===== src/rtl/approx_eval_pkg.sv =====
// rtl/approx_eval_pkg.sv - shared types and width helpers for approximate-multiplier evaluation
package approx_eval_pkg;

    typedef enum logic [1:0] {
        IDLE  = 2'd0,
        RUN   = 2'd1,
        DRAIN = 2'd2,
        DONE  = 2'd3
    } eval_state_t;

    // Products of two WIDTH-bit operands are twice as wide.
    localparam int PROD_SCALE = 2;

    function automatic int prod_width(input int width);
        return PROD_SCALE * width;
    endfunction

    // Absolute-error accumulator: N samples of at most 2^(2W)-1 each.
    function automatic int acc_width(input int width, input int win_log2);
        return win_log2 + prod_width(width);
    endfunction

endpackage


===== src/rtl/err_diff_stage.sv =====
// rtl/err_diff_stage.sv - registered exact multiply (S1) and signed/absolute error (S2)
module err_diff_stage
    import approx_eval_pkg::*;
#(
    parameter int WIDTH = 8,
    localparam int PW = prod_width(WIDTH)
) (
    input  logic                 clk,
    input  logic                 rst,
    input  logic                 accept,
    input  logic [WIDTH-1:0]     x,
    input  logic [WIDTH-1:0]     y,
    input  logic [PW-1:0]        z_apx,
    output logic                 s1_valid,
    output logic signed [PW:0]   err,
    output logic [PW-1:0]        abs_err
);

    logic [PW-1:0] exact_q;
    logic [PW-1:0] z_q;

    // S1: capture the exact product and the approximate one for each accepted sample
    always_ff @(posedge clk) begin
        if (rst) begin
            s1_valid <= 1'b0;
            exact_q  <= '0;
            z_q      <= '0;
        end else begin
            s1_valid <= accept;
            if (accept) begin
                exact_q <= PW'(x) * PW'(y);
                z_q     <= z_apx;
            end
        end
    end

    // S2: one extra bit keeps the difference exact; its magnitude always fits PW bits
    always_comb begin
        err     = $signed({1'b0, z_q}) - $signed({1'b0, exact_q});
        abs_err = err[PW] ? PW'(-err) : err[PW-1:0];
    end

endmodule


===== src/rtl/approx_mult_error_monitor.sv =====
// rtl/approx_mult_error_monitor.sv - windowed error statistics for an approximate multiplier
module approx_mult_error_monitor
    import approx_eval_pkg::*;
#(
    parameter int WIDTH    = 8,
    parameter int WIN_LOG2 = 8,
    localparam int PW      = prod_width(WIDTH),
    localparam int ACC_W   = acc_width(WIDTH, WIN_LOG2)
) (
    input  logic                 clk,
    input  logic                 rst,
    input  logic                 start,
    input  logic                 in_valid,
    output logic                 in_ready,
    input  logic [WIDTH-1:0]     x,
    input  logic [WIDTH-1:0]     y,
    input  logic [PW-1:0]        z_apx,
    output logic                 res_valid,
    input  logic                 res_ready,
    output logic [WIN_LOG2:0]    err_count,
    output logic [ACC_W-1:0]     sae,
    output logic [ACC_W:0]       sse,
    output logic [PW-1:0]        max_err,
    output logic                 busy
);

    eval_state_t state, state_next;
    logic [WIN_LOG2-1:0] sample_cnt;
    logic accept;
    logic last_accept;
    logic clear;
    logic s1_valid;
    logic signed [PW:0] err;
    logic [PW-1:0] abs_err;

    assign accept      = in_valid && (state == RUN);
    assign last_accept = accept && (&sample_cnt);
    assign busy        = (state != IDLE);

    err_diff_stage #(.WIDTH(WIDTH)) u_diff (
        .clk      (clk),
        .rst      (rst),
        .accept   (accept),
        .x        (x),
        .y        (y),
        .z_apx    (z_apx),
        .s1_valid (s1_valid),
        .err      (err),
        .abs_err  (abs_err)
    );

    // Window sequencing: the accumulator update is the S2 register, so S1 empty means drained
    always_comb begin
        state_next = state;
        in_ready   = 1'b0;
        res_valid  = 1'b0;
        clear      = 1'b0;
        case (state)
            IDLE: begin
                if (start) begin
                    clear      = 1'b1;
                    state_next = RUN;
                end
            end
            RUN: begin
                in_ready = 1'b1;
                if (last_accept) begin
                    state_next = DRAIN;
                end
            end
            DRAIN: begin
                if (!s1_valid) begin
                    state_next = DONE;
                end
            end
            DONE: begin
                res_valid = 1'b1;
                if (res_ready) begin
                    state_next = IDLE;
                end
            end
            default: state_next = IDLE;
        endcase
    end

    // State register
    always_ff @(posedge clk) begin
        if (rst) begin
            state <= IDLE;
        end else begin
            state <= state_next;
        end
    end

    // Sample counter; wraps to zero on the final accept of the window
    always_ff @(posedge clk) begin
        if (rst || clear) begin
            sample_cnt <= '0;
        end else if (accept) begin
            sample_cnt <= sample_cnt + 1'b1;
        end
    end

    // Statistics accumulate one sample per S2 beat; widths are sized so nothing can wrap
    always_ff @(posedge clk) begin
        if (rst || clear) begin
            err_count <= '0;
            sae       <= '0;
            sse       <= '0;
            max_err   <= '0;
        end else if (s1_valid) begin
            err_count <= err_count + {{WIN_LOG2{1'b0}}, (|abs_err)};
            sae       <= sae + {{WIN_LOG2{1'b0}}, abs_err};
            sse       <= sse + {{WIN_LOG2{err[PW]}}, err};
            if (abs_err > max_err) begin
                max_err <= abs_err;
            end
        end
    end

endmodule


===== config.mk =====
export PLATFORM = ihp-sg13g2
export DESIGN_NAME = approx_mult_error_monitor
export DESIGN_NICKNAME = d
export VERILOG_FILES = /design/src/rtl/approx_eval_pkg.sv /design/src/rtl/err_diff_stage.sv /design/src/rtl/approx_mult_error_monitor.sv
export SDC_FILE = /design/constraint.sdc
export NUM_CORES = 1
export LEC_CHECK = 0
export BUFFER_PORTS_ARGS = -buffer_cell sg13g2_buf_4
export CAP_MARGIN = 10
export CORE_AREA = 20 20 269 272
export CTS_BUF_LIST = sg13g2_buf_4 sg13g2_buf_8
export DETAILED_ROUTE_END_ITERATION = 16
export DIE_AREA = 0 0 289 292
export GPL_TIMING_DRIVEN = 1
export HOLD_SLACK_MARGIN = 0.15
export MAX_ROUTING_LAYER = Metal4
export SLEW_MARGIN = 10
export SYNTH_ARGS = -nofsm -noshare
export SYNTH_HDL_FRONTEND = slang
export SYNTH_SLANG_ARGS = --single-unit

===== constraint.sdc =====
create_clock -name clk -period 3.6 [get_ports clk]
set_input_delay 0.54 -clock clk [delete_from_list [all_inputs] [get_ports clk]]
set_output_delay 0.54 -clock clk [all_outputs]
set_load 0.01 [all_outputs]

==> flow_summary.json, run 1 <==
{
  "critPathMaxFanout": 8,
  "synthTopCellsByArea": "dfrbpq_1, xnor2_1, nand2_1",
  "die-area_sq_mm": 0.0844,
  "layout_setup_ws_ps": 261,
  "path_class": "register to register",
  "drv_slew": 0,
  "slew_headroom": 0.842,
  "nNetsFinal": 1946,
  "worstSetupEndpointType": "register",
  "n_fill_cell": 3923,
  "drtPass1Iterations": 5,
  "placed_cells": 1841,
  "clock-sinks": 117,
  "ys_top_cells_by_count": "nand2_1, nor2_1, xnor2_1",
  "design.portCount": 114,
  "clk_latency_ps": 310,
  "cts-buffers-inserted": 49,
  "required_ps": 3780,
  "tap_cells": 0,
  "irDropWorstVdd_v": 0.00773,
  "path_clk_slew_ps": 30,
  "synth-seq-cells": 117,
  "ant_nets": 0,
  "grt.total_usage": 0.0950,
  "antenna_cells": 0,
  "portBuffers": 113,
  "wl_per_cell_um": 23.2,
  "grt.overflow.total": 0,
  "grt_pass1_wl_mm": 70.8,
  "syn_area_sq_mm": 0.0215,
  "cts_tree": "built",
  "coreArea_sq_mm": 0.0611,
  "grt_antenna_before_repair": 0,
  "place_congestion": 0.631,
  "crit_arrival_ps": 3520,
  "stdcell_count": 1918,
  "place_area_sq_mm": 0.0229,
  "violations": "max-fanout violations",
  "synth_comb_area_leader": "simple AND/OR/NAND/NOR gates",
  "ctsHoldBuffers": 0,
  "finalSetupViolCount": 0,
  "synth-main-ff-cell": "dfrbpq_1",
  "synth_xor_area_frac": 0.142,
  "yosysUniqueCellTypes": 42,
  "maxCapViolCount": 0,
  "vias_per_cell": 5.98,
  "num_rows": 65,
  "synth_top_area_cell": "dfrbpq_1",
  "yosysTopAreaCellShare": 0.267,
  "post-route-min-period_ps": 3340,
  "pre_cts_slack_ps": 1.25,
  "yosysSeqAreaShare": 0.267,
  "synth_compound_area_frac": 0.168,
  "drt_wl_total_mm": 44.5,
  "powerDensity_mw_per_mm2": 238,
  "fp.dieW_um": 289,
  "hold_path.class": "register to register",
  "synth_most_common_cell": "nand2_1",
  "synthMuxAreaShare": 0.0178,
  "final_cell_area_sq_mm": 0.0242,
  "vias": 11468,
  "htreeDepth": 5,
  "crit_path_start_kind": "register",
  "worstMarginPinSlew_ps": 396,
  "remaining_drc_errors": 0,
  "p_leak_nw": 2410,
  "dieHeight_um": 292,
  "cts-root-buf": "buf_8",
  "syn_to_final_growth_pct": 12.8,
  "final-hold-violation-count": 0,
  "status": "finished, violations left",
  "drive_gt1_frac": 0.107,
  "power_mw": 5.76,
  "synth_warnings": 1,
  "avgSynthCellArea_sq_um": 12.6,
  "skew_ps": 12.6,
  "max_freq_ghz": 0.299,
  "first_global_vias": 11288,
  "min_period_over_period": 0.928,
  "grt_max_degree": 17,
  "fin_hold_ws_ps": 312,
  "yosys.area_share.simple": 0.306,
  "dr.first_iter.drc_count": 676,
  "syn_inst": 1711,
  "dp_hpwl_mm": 36.1,
  "drv_fanout": 1,
  "start_util": 0.352,
  "clock_path_buffers": 3
}
worst paths after layout:
kind         cells past startpoint  slack, ps          end         startpoint
max                             20        260      sse[20]  u_diff.exact_q[1]
min                              2        310  max_err[15]        max_err[15]
max reg2reg                     20        260      sse[20]  u_diff.exact_q[1]
min reg2reg                      2        310  max_err[15]        max_err[15]
where the power goes:
part	switching, mW	internal, mW
clock network	0.479	1.00
logic	1.43	0.927
registers	0.0602	1.86
final cells by class:
class	instances	area, sq um	area share
multi-input combinational	1341	13600	0.563
sequential	117	5730	0.237
timing repair buffer	223	2470	0.102
clock buffer	49	1160	0.0477
tie	117	849	0.0350
inverter	60	328	0.0136
clock inverter	11	59.9	0.00247
placed cells by master (no fill, tap or decap), types with 36 or more instances in the layout:
cell type	netlist	final
buf_1	118	98
xnor2_1	138	138
nand2_1	211	211
dfrbpq_1	117	117
inv_1	59	70
nand3_1	55	55
nor3_1	48	48
nand2b_1	45	45
xor2_1	72	72
o21ai_1	125	125
or2_1	36	36
and2_1	53	52
buf_4	18	114
buf_8	9	49
nor2_1	172	172
a21oi_1	116	116
tiehi	1	117
registers in the layout, indices dropped and copies added (netlist names):
| name | count |
|---|---|
| err_count | 9 |
| max_err | 16 |
| sae | 24 |
| sample_cnt | 8 |
| sse | 25 |
| state | 2 |
| u_diff.exact_q | 16 |
| u_diff.s1_valid | 1 |
| u_diff.z_q | 16 |
kinds of logic after synthesis:
group | after synthesis
xor gates and xnor gates | 210
DFF | 117
AOI/OAI and AO/OA | 351
other | 1
muxes | 20
and+or+nand+nor | 760
buffers and inverters | 252
what timing repair did:
item | 4_1_cts | 5_1_grt
setup buffers | 3 | 14
pin swaps | 1 | 10
gates resized for setup | 0 | 7
endpoints found under the setup margin | 4 | 28
per-stage QoR:
step	utilization	TNS, ps
floorplan	-	0
global placement	0.374	0
CTS	0.394	0
detailed placement	0.374	0
global route	0.397	-48.2
finish	0.397	0
critical path, stage by stage (launching register included):
cell and delay (ps):
dfrbpq_1 250, nor2b_1 200, a21oi_2 70, o21ai_1 180
a221oi_1 120, buf_2 110, a221oi_1 140, buf_2 140
buf_1 160, a221oi_1 120, xnor2_1 250, o21ai_1 180
o21ai_1 110, nor4_1 190, a21oi_1 150, a221oi_1 110
nand3b_1 130, buf_1 230, mux2_1 220, xnor2_1 90
nor2_1 60
routing by layer:
metal,track usage,vias up,share of wire,routed length [um]
Metal4,0.000461,0,0.028,1260
Metal1,-,6061,-,-
Metal2,0.168,5155,0.52,23200
Metal5,-,-,0,0
Metal3,0.112,252,0.45,20000
Power figures use the tool's default switching activity.
==> run 2, diff against run 1 <==
--- a/config.mk
+++ b/config.mk
@@ -7,10 +7,10 @@
 export LEC_CHECK = 0
 export BUFFER_PORTS_ARGS = -buffer_cell sg13g2_buf_4
 export CAP_MARGIN = 10
-export CORE_AREA = 20 20 269 272
+export CORE_AREA = 24 24 273 276
 export CTS_BUF_LIST = sg13g2_buf_4 sg13g2_buf_8
 export DETAILED_ROUTE_END_ITERATION = 16
-export DIE_AREA = 0 0 289 292
+export DIE_AREA = 0 0 297 300
 export GPL_TIMING_DRIVEN = 1
 export HOLD_SLACK_MARGIN = 0.15
 export MAX_ROUTING_LAYER = Metal4
==> run 2 against run 1 <==
Final cell count rose by 0.42%. First-iteration DRC count shrank 22%. Combinational power increased by 2%. Via count is 0.32% lower. The run still ends with max-fanout violations unresolved. Register-to-register slack about the same. Sequential power about the same. Count of clock-buffer cells in the layout is the same. Die area increased by 5.6%. Non-clock buffer count is 8 higher.
==> flow_summary.json, run 2 (same netlist as run 1, synthesis figures left out) <==
{
  "start_util": 0.346,
  "coreArea_sq_mm": 0.0620,
  "cts-buffers-inserted": 49,
  "place_congestion": 0.630,
  "path_clk_slew_ps": 20,
  "grt_pass1_wl_mm": 70.8,
  "vias_per_cell": 5.94,
  "place_area_sq_mm": 0.0229,
  "design.portCount": 114,
  "maxCapViolCount": 0,
  "powerDensity_mw_per_mm2": 239,
  "top_regs": "sse x25, sae x24",
  "min_period_over_period": 0.924,
  "die-area_sq_mm": 0.0891,
  "num_rows": 66,
  "grt_antenna_before_repair": 0,
  "setup-tns-final_ps": 0,
  "fin_hold_ws_ps": 313,
  "required_ps": 3780,
  "drt_wl_total_mm": 44.5,
  "fp.dieW_um": 297,
  "irDropWorstVdd_v": 0.00485,
  "detail_route.wirelength.metal2_mm": 23.1,
  "drive_gt1_frac": 0.104,
  "hold_path.class": "register to register",
  "first_global_vias": 11408,
  "p_leak_nw": 2470,
  "final-hold-violation-count": 0,
  "critPathMaxFanout": 8,
  "wl_per_cell_um": 23.1,
  "most-common-layout-cells": "nand2_1, nor2_1, xnor2_1",
  "nNetsFinal": 1954,
  "worstMarginPinSlew_ps": 440,
  "drv_slew": 0,
  "grt_max_degree": 17,
  "vias": 11431,
  "finalSetupViolCount": 0,
  "clk_latency_ps": 300,
  "clock-sinks": 117,
  "dr.first_iter.drc_count": 525,
  "clock_path_buffers": 3,
  "ant_nets": 0,
  "crit_path_start_kind": "register",
  "rsz0062_at_grt": "no",
  "violations": "max-fanout violations",
  "power_mw": 5.79,
  "mostFrequentLayoutCell": "nand2_1",
  "path_class": "register to register",
  "cts_tree": "built",
  "worstSetupEndpointType": "register",
  "dp_hpwl_mm": 36.2,
  "post-route-min-period_ps": 3330,
  "hold_depth": 2,
  "syn_to_final_growth_pct": 13.1,
  "skew_ps": 11.2,
  "portBuffers": 113,
  "largest_reg_flops": 25,
  "wl_metal3_mm": 20.2,
  "dieHeight_um": 300,
  "status": "finished, violations left",
  "grt.overflow.total": 0,
  "reg2regPathDepth": 19,
  "htreeDepth": 5,
  "final_cell_area_sq_mm": 0.0243,
  "crit_arrival_ps": 3500,
  "regMostFlops": "sse",
  "cts-root-buf": "buf_8",
  "drtPass1Iterations": 5,
  "antenna_cells": 0,
  "layout_setup_ws_ps": 274,
  "max_freq_ghz": 0.301,
  "wl_metal4_mm": 1.16,
  "remaining_drc_errors": 0,
  "n_fill_cell": 4002,
  "tap_cells": 0,
  "slew_headroom": 0.825,
  "drv_fanout": 1,
  "pre_cts_slack_ps": 129,
  "grt.total_usage": 0.0896
}
-- run 2: final timing paths --
| kind | slack (ps) | endpoint | from |
|---|---|---|---|
| min | 310 | u_diff.exact_q[10] | u_diff.exact_q[10] |
| max reg2reg | 270 | sae[22] | u_diff.exact_q[2] |
| min reg2reg | 310 | u_diff.exact_q[10] | u_diff.exact_q[10] |
| max | 270 | sae[22] | u_diff.exact_q[2] |
-- run 2: cell type report --
class                      count  area [sq um]  area share
clock buffer                  49          1160      0.0476
timing repair buffer         231          2540       0.104
sequential                   117          5730       0.236
inverter                      60           328      0.0135
multi-input combinational   1341         13600       0.561
clock inverter                11          59.9     0.00246
tie                          117           849      0.0350
-- run 2: per-layer routing --
layer,GRT usage,vias to the layer above,part of all wire
Metal5,-,-,0
Metal4,0.000435,0,0.026
Metal3,0.107,231,0.46
Metal2,0.157,5117,0.52
Metal1,-,6083,-
-- run 2: through the flow --
step,utilization,std cells
2_1_floorplan,-,1827
3_3_place_gp,0.369,1845
3_5_place_dp,0.369,1845
4_1_cts,0.389,1905
5_1_grt,0.392,1926
6_report,0.392,1926
-- run 2: worst max-delay path, stage by stage (launching register included) --
cell      delay (ps)
dfrbpq_1         210
nand2b_2         140
a221oi_1         200
buf_1            150
buf_1            140
nor4_1            70
a221oi_1         200
and2_2           200
or2_1            110
and3_2           170
or2_1            160
o21ai_1          100
a221oi_1         180
a22oi_1          150
or4_1            270
a221oi_1         190
o21ai_1          170
buf_2            150
or3_1            170
a21oi_2           70
-- run 2: timing repair --
item,CTS,global route
hold buffers,0,0
setup endpoints to repair,0,26
setup buffers,0,21
gates resized for setup,0,6
-- run 2: report_power, final --
group          internal, mW  total [mW]  switching, mW
sequential             1.86        1.92         0.0565
combinational         0.952        2.40           1.44
clock                  1.00        1.48          0.477
total                  3.81        5.79           1.98
==> run 3, diff against run 2 <==
--- a/config.mk
+++ b/config.mk
@@ -7,6 +7,8 @@
 export LEC_CHECK = 0
 export BUFFER_PORTS_ARGS = -buffer_cell sg13g2_buf_4
 export CAP_MARGIN = 10
+export CELL_PAD_IN_SITES_DETAIL_PLACEMENT = 0
+export CELL_PAD_IN_SITES_GLOBAL_PLACEMENT = 1
 export CORE_AREA = 24 24 273 276
 export CTS_BUF_LIST = sg13g2_buf_4 sg13g2_buf_8
 export DETAILED_ROUTE_END_ITERATION = 16
@@ -14,6 +16,8 @@
 export GPL_TIMING_DRIVEN = 1
 export HOLD_SLACK_MARGIN = 0.15
 export MAX_ROUTING_LAYER = Metal4
+export PLACE_DENSITY_LB_ADDON = 0.1
+export RECOVER_POWER = 100
 export SLEW_MARGIN = 10
 export SYNTH_ARGS = -nofsm -noshare
 export SYNTH_HDL_FRONTEND = slang
==> constraint.sdc (replaced) <==
create_clock -name clk -period 2.65 [get_ports clk]
set_input_delay 0.3975 -clock clk [delete_from_list [all_inputs] [get_ports clk]]
set_output_delay 0.3975 -clock clk [all_outputs]
set_load 0.01 [all_outputs]
==> run 3 against run 2 <==
Power rose by 54%. Sequential power grew 35%. Clock power rose by 39%. The flow finishes with violations (max-fanout violations, negative setup slack). Sequential share of layout area fell by 3.3 points. Non-clock buffer count up 478. Sequential cell count stayed put. Wire length increased by 14%. Combinational power up 79%.
==> flow_summary.json, run 3 (same netlist as run 1, synthesis figures left out) <==
{
  "status": "finished, violations left",
  "violations": "max-fanout violations, negative setup slack",
  "critPathMaxFanout": 7,
  "cts-root-buf": "buf_8",
  "fin_hold_ws_ps": 241,
  "path_class": "register to register",
  "p_sw_frac": 0.343,
  "cts_tree": "built",
  "vias": 12787,
  "dieHeight_um": 300,
  "grt_pass1_wl_mm": 80.0,
  "mostFrequentLayoutCell": "buf_1",
  "irDropWorstVdd_v": 0.0136,
  "layout_setup_ws_ps": -414,
  "crit_arrival_ps": 3240,
  "drtPass1Iterations": 4,
  "max_stage_delay_ps": 240,
  "crit_path_start_kind": "register",
  "grt_max_degree": 17,
  "tap_cells": 0,
  "antenna_cells": 0,
  "remaining_drc_errors": 0,
  "reg2regPathDepth": 20,
  "num_rows": 66,
  "whs_endpoint": "state[1]",
  "cp_common_cell": "a221oi_1",
  "metal2_usage": 0.185,
  "largest_reg_flops": 25,
  "maxCapViolCount": 0,
  "pre_cts_slack_ps": -441,
  "critPathSlowestCell": "or4_1",
  "grt.total_usage": 0.102,
  "grt.metal4_usage": 0.000725,
  "worstMarginPinSlew_ps": 405,
  "rrSetupSlack_ps": -410,
  "post-route-min-period_ps": 3060,
  "r2r-start": "u_diff.exact_q[2]",
  "final_cell_area_sq_mm": 0.0283,
  "regArea_sq_mm": 0.00574,
  "hold_depth": 2,
  "die-area_sq_mm": 0.0891,
  "worstHoldStart": "rst",
  "netSwitchingPower_mw": 3.06,
  "wl_per_cell_um": 21.1,
  "vias_per_cell": 5.32,
  "critPathLaunch": "u_diff.exact_q[2]",
  "most-common-layout-cells": "buf_1, nand2_1, nor2_1",
  "worstSetupEndpointType": "register",
  "regMostFlops": "sse",
  "coreArea_sq_mm": 0.0620,
  "start_util": 0.346,
  "cts-buffers-inserted": 49,
  "finalSetupViolCount": 49,
  "clkPwrFrac": 0.230,
  "nNetsFinal": 2432,
  "n_fill_cell": 4004,
  "max_freq_ghz": 0.326,
  "path_cells": "nand2b_2, a221oi_1, buf_1, nor3_2, a221oi_1, buf_2, a221oi_1, buf_2, o21ai_1, xor2_1, a22oi_1, o21ai_1, a221oi_1, a22oi_1, or4_1, a221oi_1, o21ai_1, buf_2, or3_1, a21oi_2",
  "busiest_layer": "Metal2",
  "grt_antenna_before_repair": 0,
  "htreeDepth": 5,
  "drive_gt1_frac": 0.113,
  "clock-sinks": 117,
  "place_area_sq_mm": 0.0262,
  "rsz0062_at_grt": "yes",
  "drv_slew": 0,
  "final-hold-violation-count": 0,
  "power_mw": 8.93,
  "p_leak_nw": 2220,
  "drt_wl_total_mm": 50.7,
  "design.portCount": 114,
  "required_ps": 2830,
  "ant_nets": 0,
  "multi_input_area_sq_mm": 0.0140,
  "use_metal3": 0.118,
  "min_period_over_period": 1.16,
  "skew_ps": 10.1,
  "portBuffers": 113,
  "drv_fanout": 1,
  "clk_latency_ps": 310,
  "power.internal_mw": 5.87,
  "top_regs": "sse x25, sae x24",
  "clock_path_buffers": 3,
  "pwr-share-seq": 0.290,
  "slew_headroom": 0.839,
  "dr.first_iter.drc_count": 568,
  "utilization": 0.456,
  "hold_path.class": "input pin to register",
  "power_frac_comb": 0.480,
  "powerDensity_mw_per_mm2": 316,
  "dp_hpwl_mm": 41.2,
  "timing.rr.end": "sae[21]",
  "place_congestion": 0.615,
  "fp.dieW_um": 297,
  "grt.overflow.total": 0,
  "syn_to_final_growth_pct": 31.6,
  "first_global_vias": 12990,
  "path_clk_slew_ps": 20
}
[run 3: cell types whose count changed in the layout (fill, tap and decap cells not counted), sizes merged]
cell	before	now
buf	280	729
dlygate4sd2	0	29
[run 3: worst max-delay path by stage]
stage | endpoint | cells after the start
floorplan | sae[22] | 24
global route | sae[18] | 21
CTS | sae[18] | 22
finish | sae[21] | 20
detailed placement | sae[18] | 20
global placement | sae[18] | 20
[run 3: timing repair]
| action | CTS | global route |
|---|---|---|
| pin swaps | 65 | 91 |
| setup endpoints to repair | 51 | 66 |
| hold buffers | 0 | 0 |
| resized for setup | 44 | 74 |
| setup buffers | 46 | 42 |
| cloned | 0 | 0 |
[run 3: power by group through the flow]
stage,clock network [mW],registers [mW],logic [mW]
6_report,2.05,2.59,4.29
3_3_place_gp,0,2.62,3.89
2_1_floorplan,0,2.59,2.70
4_1_cts,2.10,2.60,4.10
3_5_place_dp,0,2.62,3.93
5_1_grt,2.20,2.61,4.74
[run 3: layer usage]
layer   part of all wire  wire [um]
Metal2              0.56      28300
Metal3              0.42      21500
Metal4             0.017        854
Metal5                 0          0
[run 3: worst max-delay path, delay by kind of cell, from the launching register on]
family,cells,cell delay (ps)
AOI/OAI and AO/OA,11,1610
and+or+nand+nor,4,530
buffers and inverters,4,510
DFF,1,170
xor gates and xnor gates,1,120
[run 3: area by class of cell]
cell class                      count  share of cell area
Inverter                           60              0.0116
Timing Repair Buffer              709               0.219
Sequential cell                   117               0.203
Clock inverter                     11             0.00212
Tie cell                          117              0.0300
Multi-Input combinational cell   1341               0.494
Clock buffer                       49              0.0409
[run 3: per-stage QoR]
step	std cells	TNS [ps]
3_5_place_dp	2267	-16400
6_report	2404	-12800
3_3_place_gp	2267	-14000
5_1_grt	2404	-25890
2_1_floorplan	1827	-5060
4_1_cts	2371	-10290
